### src/rtl/pipe_pkg.sv
// Shared types for the pipeline hazard controller: forward-select codes,
// controller states and the scoreboard entry layout.
package pipe_pkg;

  typedef enum logic [2:0] {
    FWD_RF  = 3'd0,
    FWD_EXM = 3'd1,
    FWD_WBA = 3'd2,
    FWD_WBM = 3'd3
  } fwd_e;

  typedef enum logic [1:0] {
    S_RUN   = 2'd0,
    S_STALL = 2'd1,
    S_FLUSH = 2'd2
  } state_e;

  typedef struct packed {
    logic       v;
    logic [4:0] rwd;
    logic       ld;
  } sb_entry_t;

  localparam sb_entry_t SB_EMPTY = '0;

endpackage

### src/rtl/hazard_fwd_sel.sv
// Forward-select match of one source register against the EX and MEM
// scoreboard entries; the nearest producer wins and $0 never forwards.
module hazard_fwd_sel
  import pipe_pkg::*;
(
  input  logic [4:0] src,
  input  sb_entry_t  ex,
  input  sb_entry_t  mem,
  output fwd_e       sel
);

  always_comb begin
    sel = FWD_RF;
    if (src != '0) begin
      if (ex.v && (ex.rwd == src)) begin
        sel = FWD_EXM;
      end else if (mem.v && (mem.rwd == src)) begin
        sel = mem.ld ? FWD_WBM : FWD_WBA;
      end
    end
  end

endmodule

### src/rtl/pipe_hazard_ctrl.sv
// Hazard controller beside ID: scoreboard of in-flight destinations,
// registered forward selects, load-use stall and taken-branch flush.
module pipe_hazard_ctrl
  import pipe_pkg::*;
#(
  parameter int BR_FLUSH = 2,
  parameter int CNT_W    = 16
) (
  input  logic             clk,
  input  logic             rst_n,
  input  logic             id_valid,
  input  logic [4:0]       id_rs,
  input  logic [4:0]       id_rt,
  input  logic [4:0]       id_rwd,
  input  logic             id_wr_en,
  input  logic             id_is_load,
  input  logic             br_taken,
  output logic [2:0]       rs_fwd,
  output logic [2:0]       rt_fwd,
  output logic             stall_if,
  output logic             stall_id,
  output logic             bubble_ex,
  output logic             flush_id,
  output logic [CNT_W-1:0] stall_cnt,
  output logic [CNT_W-1:0] flush_cnt
);

  // The branch cycle itself is the first flush cycle, so the down-counter
  // holds the cycles still owed after the current one.
  localparam logic [1:0]       FLUSH_RELOAD = 2'(BR_FLUSH - 1);
  localparam state_e           FLUSH_NEXT   = (BR_FLUSH > 1) ? S_FLUSH : S_RUN;
  localparam logic [CNT_W-1:0] CNT_ONE      = CNT_W'(1);

  state_e           state_q, state_d;
  logic [1:0]       fcnt_q, fcnt_d;
  sb_entry_t        ex_q, ex_d, mem_q, mem_d;
  fwd_e             rs_fwd_q, rs_fwd_d, rt_fwd_q, rt_fwd_d;
  fwd_e             rs_sel, rt_sel;
  logic [CNT_W-1:0] stall_cnt_q, stall_cnt_d, flush_cnt_q, flush_cnt_d;
  logic             load_use, stall, flush, bubble;

  hazard_fwd_sel u_rs_sel (
    .src (id_rs),
    .ex  (ex_q),
    .mem (mem_q),
    .sel (rs_sel)
  );

  hazard_fwd_sel u_rt_sel (
    .src (id_rt),
    .ex  (ex_q),
    .mem (mem_q),
    .sel (rt_sel)
  );

  always_comb begin
    load_use = id_valid && ex_q.v && ex_q.ld &&
               (((ex_q.rwd == id_rs) && (id_rs != '0)) ||
                ((ex_q.rwd == id_rt) && (id_rt != '0)));
  end

  // Stall and flush are Mealy outputs so the hazard cycle itself holds ID;
  // S_STALL marks the single re-evaluation cycle that follows.
  always_comb begin
    state_d = state_q;
    fcnt_d  = fcnt_q;
    stall   = 1'b0;
    flush   = 1'b0;
    if (rst_n) begin
      unique case (state_q)
        S_RUN, S_STALL: begin
          if (br_taken) begin
            flush   = 1'b1;
            state_d = FLUSH_NEXT;
            fcnt_d  = FLUSH_RELOAD;
          end else if (load_use) begin
            stall   = 1'b1;
            state_d = S_STALL;
          end else begin
            state_d = S_RUN;
          end
        end
        S_FLUSH: begin
          flush = 1'b1;
          if (br_taken) begin
            state_d = FLUSH_NEXT;
            fcnt_d  = FLUSH_RELOAD;
          end else if (fcnt_q <= 2'd1) begin
            state_d = S_RUN;
            fcnt_d  = '0;
          end else begin
            fcnt_d = fcnt_q - 2'd1;
          end
        end
        default: begin
          state_d = S_RUN;
          fcnt_d  = '0;
        end
      endcase
    end
  end

  always_comb begin
    bubble = stall || flush;

    mem_d  = ex_q;
    ex_d.v   = id_valid && id_wr_en && (id_rwd != '0) && !bubble;
    ex_d.rwd = id_rwd;
    ex_d.ld  = id_is_load;

    rs_fwd_d = bubble ? FWD_RF : rs_sel;
    rt_fwd_d = bubble ? FWD_RF : rt_sel;

    stall_cnt_d = stall_cnt_q;
    if (stall && (stall_cnt_q != '1)) begin
      stall_cnt_d = stall_cnt_q + CNT_ONE;
    end
    flush_cnt_d = flush_cnt_q;
    if (flush && (flush_cnt_q != '1)) begin
      flush_cnt_d = flush_cnt_q + CNT_ONE;
    end
  end

  always_ff @(posedge clk or negedge rst_n) begin
    if (!rst_n) begin
      state_q     <= S_RUN;
      fcnt_q      <= '0;
      ex_q        <= SB_EMPTY;
      mem_q       <= SB_EMPTY;
      rs_fwd_q    <= FWD_RF;
      rt_fwd_q    <= FWD_RF;
      stall_cnt_q <= '0;
      flush_cnt_q <= '0;
    end else begin
      state_q     <= state_d;
      fcnt_q      <= fcnt_d;
      ex_q        <= ex_d;
      mem_q       <= mem_d;
      rs_fwd_q    <= rs_fwd_d;
      rt_fwd_q    <= rt_fwd_d;
      stall_cnt_q <= stall_cnt_d;
      flush_cnt_q <= flush_cnt_d;
    end
  end

  assign rs_fwd    = rs_fwd_q;
  assign rt_fwd    = rt_fwd_q;
  assign stall_if  = stall;
  assign stall_id  = stall;
  assign bubble_ex = bubble;
  assign flush_id  = flush;
  assign stall_cnt = stall_cnt_q;
  assign flush_cnt = flush_cnt_q;

endmodule
### config.mk
export PLATFORM = ihp-sg13g2
export DESIGN_NAME = pipe_hazard_ctrl
export DESIGN_NICKNAME = d
export VERILOG_FILES = /design/src/rtl/pipe_pkg.sv /design/src/rtl/hazard_fwd_sel.sv /design/src/rtl/pipe_hazard_ctrl.sv
export SDC_FILE = /design/constraint.sdc
export NUM_CORES = 1
export LEC_CHECK = 0
export BUFFER_PORTS_ARGS = -buffer_cell sg13g2_buf_2
export CORE_MARGIN = 20
export CORE_UTILIZATION = 40
export CTS_CLUSTER_DIAMETER = 30
export DETAILED_ROUTE_END_ITERATION = 6
export PLACE_DENSITY = 0.73
export SYNTH_ARGS = -nofsm -noshare
export SYNTH_HDL_FRONTEND = slang
export SYNTH_SLANG_ARGS = --single-unit
### constraint.sdc
create_clock -name clk -period 3.35 [get_ports clk]
set_clock_uncertainty 0.05 [all_clocks]
set_input_delay 0.5025 -clock clk [delete_from_list [all_inputs] [get_ports clk]]
set_output_delay 0.5025 -clock clk [all_outputs]
set_load 0.05 [all_outputs]
After elaboration in Yosys (flattened, before gate mapping)

Cells that the tools add are included.

Mux-type cells: 25
Equal/unequal tests: 10
Magnitude comparators: 1
Add/subtract/negate cells: 3
Reductions and logical operators: 24

Operators with widths:

| operator                                                                          | number |
|---|---|
| 16-bit by 1-bit adder with 16-bit output (second input constant)                  | 2 |
| 16-bit != test (second input constant)                                            | 2 |
| 3-bit 2-to-1 mux                                                                  | 7 |
| 5-bit == test                                                                     | 4 |
| 5-bit nonzero test                                                                | 3 |
| 1-bit logical AND                                                                 | 14 |
| 2-bit 2-to-1 mux                                                                  | 7 |
| 1-bit 2-to-1 mux                                                                  | 8 |
| 2-bit case mux with 2 select lines                                                | 2 |
| 2-bit AND reduction                                                               | 2 |
| 3-bit != test (second input constant)                                             | 1 |
| 2-bit by 1-bit == test with 1-bit output (second input constant)                  | 1 |
| 2-bit == test (second input constant)                                             | 1 |
| 2-bit by 1-bit less-or-equal comparator with 1-bit output (second input constant) | 1 |
| 2-bit logical NOT                                                                 | 1 |
| 1-bit logical OR                                                                  | 2 |
| 2-bit != test (second input constant)                                             | 1 |
| 1-bit case mux with 2 select lines                                                | 1 |
| 2-bit OR reduction                                                                | 1 |
| 2-bit by 1-bit subtractor with 2-bit output (second input constant)               | 1 |
| 1-bit logical NOT                                                                 | 1 |

Output and inout port bits: 42
Flip-flop bits (word level): 56

Logic depth before layout (Yosys ltp)

Word-level depth: 11
Mapped depth: 8
Gate-level depth less buffers: 5

Hierarchy

From an unflattened synthesis, not the netlist that was laid out.

Cell total of the unflattened synthesis: 261
Area, all modules: 5004.1 µm²

By module, submodules not included:

| module           | times used | cells an instance | area each (µm²) | sequential area each (µm²) |
|---|---|---|---|---|
| pipe_hazard_ctrl | 1          | 217               | 4441.6          | 2743.4 |
| hazard_fwd_sel   | 2          | 22                | 281.2           | 0.0 |

Least setup slack after synthesis

Ideal clock, no wire load.

Path type: input to output
Start point: input id_rs[0]
End point: output stall_if
Buffers on the path: 3
Slack: 1.139 ns
Arrival: 1.658 ns
Required time: 2.797 ns
Stages: 8
Cells stage by stage: or2_1 -> a221oi_1 -> a22oi_1 -> buf_2 -> buf_2 -> nand2b_1 -> inv_1 -> buf_1

Cells in the longest elaborated chain, start to end: 8
Elaborated cells on any way between the ends: 9

RTL lines:

| item                                                       | RTL line               | RTL |
|---|---|---|
| start: declaration                                         | pipe_hazard_ctrl.sv:12 | `input logic [4:0] id_rs,` |
| 5-bit == test / 5-bit nonzero test (equally long branches) | pipe_hazard_ctrl.sv:58 | `(((ex_q.rwd == id_rs) && (id_rs != '0)) \|\|` |
| 1-bit logical AND *                                        | pipe_hazard_ctrl.sv:58 |  |
| 1-bit logical OR *                                         | pipe_hazard_ctrl.sv:58 |  |
| 1-bit logical AND *                                        | pipe_hazard_ctrl.sv:57 | `load_use = id_valid && ex_q.v && ex_q.ld &&` |
| 1-bit 2-to-1 mux *                                         | pipe_hazard_ctrl.sv:76 | `end else if (load_use) begin` |
| 1-bit 2-to-1 mux *                                         | pipe_hazard_ctrl.sv:72 | `if (br_taken) begin` |
| 1-bit 2-to-1 mux *                                         | pipe_hazard_ctrl.sv:70 | `unique case (state_q)` |
| 1-bit 2-to-1 mux *                                         | pipe_hazard_ctrl.sv:69 | `if (rst_n) begin` |
| end: declaration                                           | pipe_hazard_ctrl.sv:20 | `output logic stall_if,` |

Every way passes the cells marked *; elsewhere a longest branch is shown, timed or not.

Worst setup path after layout

Start point: input id_rs[0]
End point: output bubble_ex

Cells in the longest elaborated chain, start to end: 9
Elaborated cells on any way between the ends: 10

RTL lines:

| item                                                       | RTL line                | RTL |
|---|---|---|
| 5-bit == test / 5-bit nonzero test (equally long branches) | pipe_hazard_ctrl.sv:58  |  |
| 1-bit logical AND *                                        | pipe_hazard_ctrl.sv:58  |  |
| 1-bit logical OR *                                         | pipe_hazard_ctrl.sv:58  |  |
| 1-bit logical AND *                                        | pipe_hazard_ctrl.sv:57  |  |
| 1-bit 2-to-1 mux *                                         | pipe_hazard_ctrl.sv:76  |  |
| 1-bit 2-to-1 mux *                                         | pipe_hazard_ctrl.sv:72  |  |
| 1-bit 2-to-1 mux *                                         | pipe_hazard_ctrl.sv:70  |  |
| 1-bit 2-to-1 mux *                                         | pipe_hazard_ctrl.sv:69  |  |
| 1-bit logical OR *                                         | pipe_hazard_ctrl.sv:104 | `bubble = stall \|\| flush;` |
| end: declaration                                           | pipe_hazard_ctrl.sv:22  | `output logic bubble_ex,` |

Marks and branches as above.

==> metrics <==
first-pass GRT wire length 13500 microns; main area contributors after synthesis dfrbpq_1, xor2_1, xnor2_1, nand2_1, nor3_2; gr busiest metal Metal2; peak supply drop 2.73 mV; drt pass-1 iters 4; Detail Route Antenna Nets 0; Max Cap Violations 0; Startpoint Class input port; Synth Flop Type dfrbpq_1; proportion of netlist area held by the largest area contributor 0.547; Clock Tree Buf Depth 2; Seq pwr share 0.698; clock latency on the worst-skew pair 0.23 ns; clock sink count 54; Fmax achieved 475 MHz; Synth cell types 30; critical path arrival 1.55 ns; Worst-Margin Slew 0.325 ns; pin count of the biggest net entering global routing 9; Max Slew Vio Count 0; layout cell share with drive strength beyond 1 0.253; CTS buffer count 9; clk root buf buf_4; Yosys warnings 1; Seq/Total Area, Yosys 0.547; fillers 681; R2R Path End stall_cnt[11]$_DFFE_PN0P_; status complete, no violations; total number of vias 1953; Initial Util 0.417; grt Metal2 use 0.139; TNS Setup 0 ns; gate count after technology mapping 251; reg2reg path depth 6; via/cell ratio 5.95; post-synthesis register bit count 54; area leader, netlist dfrbpq_1; initial antenna violation count 0; nets@finish 349; final count of hold timing violations 0; Worst Setup SP id_rs[0]; H-tree levels 3; Final setup viols 0; reg-to-reg setup timing slack 1.70 ns; Die H 150 microns; max-fanout violation count 0; DPL Wire Length 6870 microns; Antenna diodes 0; WL final 8630 microns; NetSw 283 uW; Final Util 0.475; overall routing resource usage 0.0542; Logic pwr share 0.128; Clk pwr share 0.174; Initial DRC Count 93; syn avg cell area 19.3 sq um; clk slew on worst S/H paths 0.05 ns; CTS tree done; Wirelength per Cell 26.3 microns; Lkg Pwr 405 nW; post-route minimum period 2.10 ns; DRC Markers 0; reg-to-reg startpoint stall_cnt[0]$_DFFE_PN0P_; GP Congestion 0.497; RSZ-0062 raised after global routing no; Port Buffers 60; Critical Path End bubble_ex; # Taps 0; synthesized cell area 0.00483 sq mm; vias in the first global route 2084; Core ar. 0.0116 sq mm; CP required 2.80 ns; Post-CTS Setup Inserts 0; kind of critical path input port to primary output; row count 28; Sw Ratio 0.209; crit-path max FO 6; CP endpoint kind primary output; Hold Path Class flip-flop to flip-flop; CTS Hold Bufs 0; most common cell after layout, fill and taps aside buf_2; P_int 1.07 mW; post-CTS sizing 0; Metal3 global-route usage 0.0840; grt ovf 0; Area Growth Syn to Fin 13.9%; full die area 0.0225 sq mm; Tcrit/Tclk final 0.628; Die W 150 microns; grt Metal4 use 0; commonest non-fill, non-tap cells in the layout buf_2, dfrbpq_1, xor2_1; # IOs 63; Cell Pwr Density 246 mW/mm^2; slew margin rel. 0.870
## power by group through the flow
stage / Clock (mW) / Sequential [mW] / Combinational [mW]
6_report: 0.235 / 0.946 / 0.173
5_1_grt: 0.266 / 0.949 / 0.186
4_1_cts: 0.245 / 0.945 / 0.176
3_5_place_dp: 0 / 0.957 / 0.176
3_3_place_gp: 0 / 0.955 / 0.171
2_1_floorplan: 0 / 1.01 / 0.0564
## registers in the layout, summed over array words and instances, names as in the netlist
| name | flops |
|---|---|
| ex_q | 7 |
| fcnt_q | 2 |
| flush_cnt | 16 |
| mem_q | 7 |
| rs_fwd | 2 |
| rt_fwd | 2 |
| stall_cnt | 16 |
| state_q | 2 |
## routing by layer
metal	routed length, microns	up-vias
Metal2	4760	867
Metal5	0	-
Metal3	3750	22
Metal1	-	1064
Metal4	123	0
## worst max-delay path: stages
cell and delay (ns):
buf_2 0.07, or2_1 0.12, a221oi_1 0.16, a22oi_1 0.18
o21ai_1 0.29, buf_2 0.23
## Yosys cell counts (2+ instances only)
cell      number
a21oi_1       13
a221oi_1       2
a22oi_1        3
and2_1         7
and3_1         4
and4_1         3
buf_1          5
buf_2          2
dfrbpq_1      54
inv_1         15
mux2_1         2
nand2_1       18
nand2b_1       4
nand3_1       12
nand3b_1       2
nand4_1        7
nor2_1         9
nor2b_1        2
nor3_1         8
nor3_2         8
nor4_1        11
nor4_2         6
o21ai_1        6
or2_1          3
or3_1          2
xnor2_1       16
xor2_1        24
## logic make-up (layout without fill, tap and decap cells)
logic type,count (synthesis),in the layout,share of synthesized area
xor gates and xnor gates,40,40,0.120
DFF,54,54,0.547
buffers and inverters,24,100,0.0424
muxes,2,2,0.00751
and+or+nand+nor,106,106,0.233
other,1,2,0.00150
AOI/OAI and AO/OA,24,24,0.0484
## through the flow
stage          power (mW)  setup slack (ns)  hold slack [ns]  std cells  instance area, sq um
5_1_grt              1.40              1.12            0.176        328                  5500
4_1_cts              1.37              1.24            0.169        328                  5500
3_3_place_gp         1.13              1.32            0.147        317                  5360
2_1_floorplan        1.06              1.14            0.142        252                  4840
6_report             1.35              1.25            0.165        328                  5500
3_5_place_dp         1.13              1.25            0.150        317                  5360
## layout make-up
class	count	area, sq um	area share
Clock inverter	2	10.9	0.00198
Sequential cell	54	2650	0.481
Multi-Input combinational cell	172	1980	0.359
Clock buffer	9	131	0.0237
Inverter	15	81.6	0.0148
Timing Repair Buffer	74	646	0.117
Tie cell	2	14.5	0.00264
## worst min path at each step
stage / cells after the start / from / endpoint
after floorplan: 0 / ex_q[0]$_DFF_PN0_ / mem_q[0]$_DFF_PN0_
final: 0 / ex_q[0]$_DFF_PN0_ / mem_q[0]$_DFF_PN0_
after CTS: 0 / ex_q[0]$_DFF_PN0_ / mem_q[0]$_DFF_PN0_
after detailed placement: 0 / ex_q[0]$_DFF_PN0_ / mem_q[0]$_DFF_PN0_
after global routing: 0 / ex_q[0]$_DFF_PN0_ / mem_q[0]$_DFF_PN0_
after global placement: 0 / ex_q[0]$_DFF_PN0_ / mem_q[0]$_DFF_PN0_
Power figures use the tool's default switching activity.
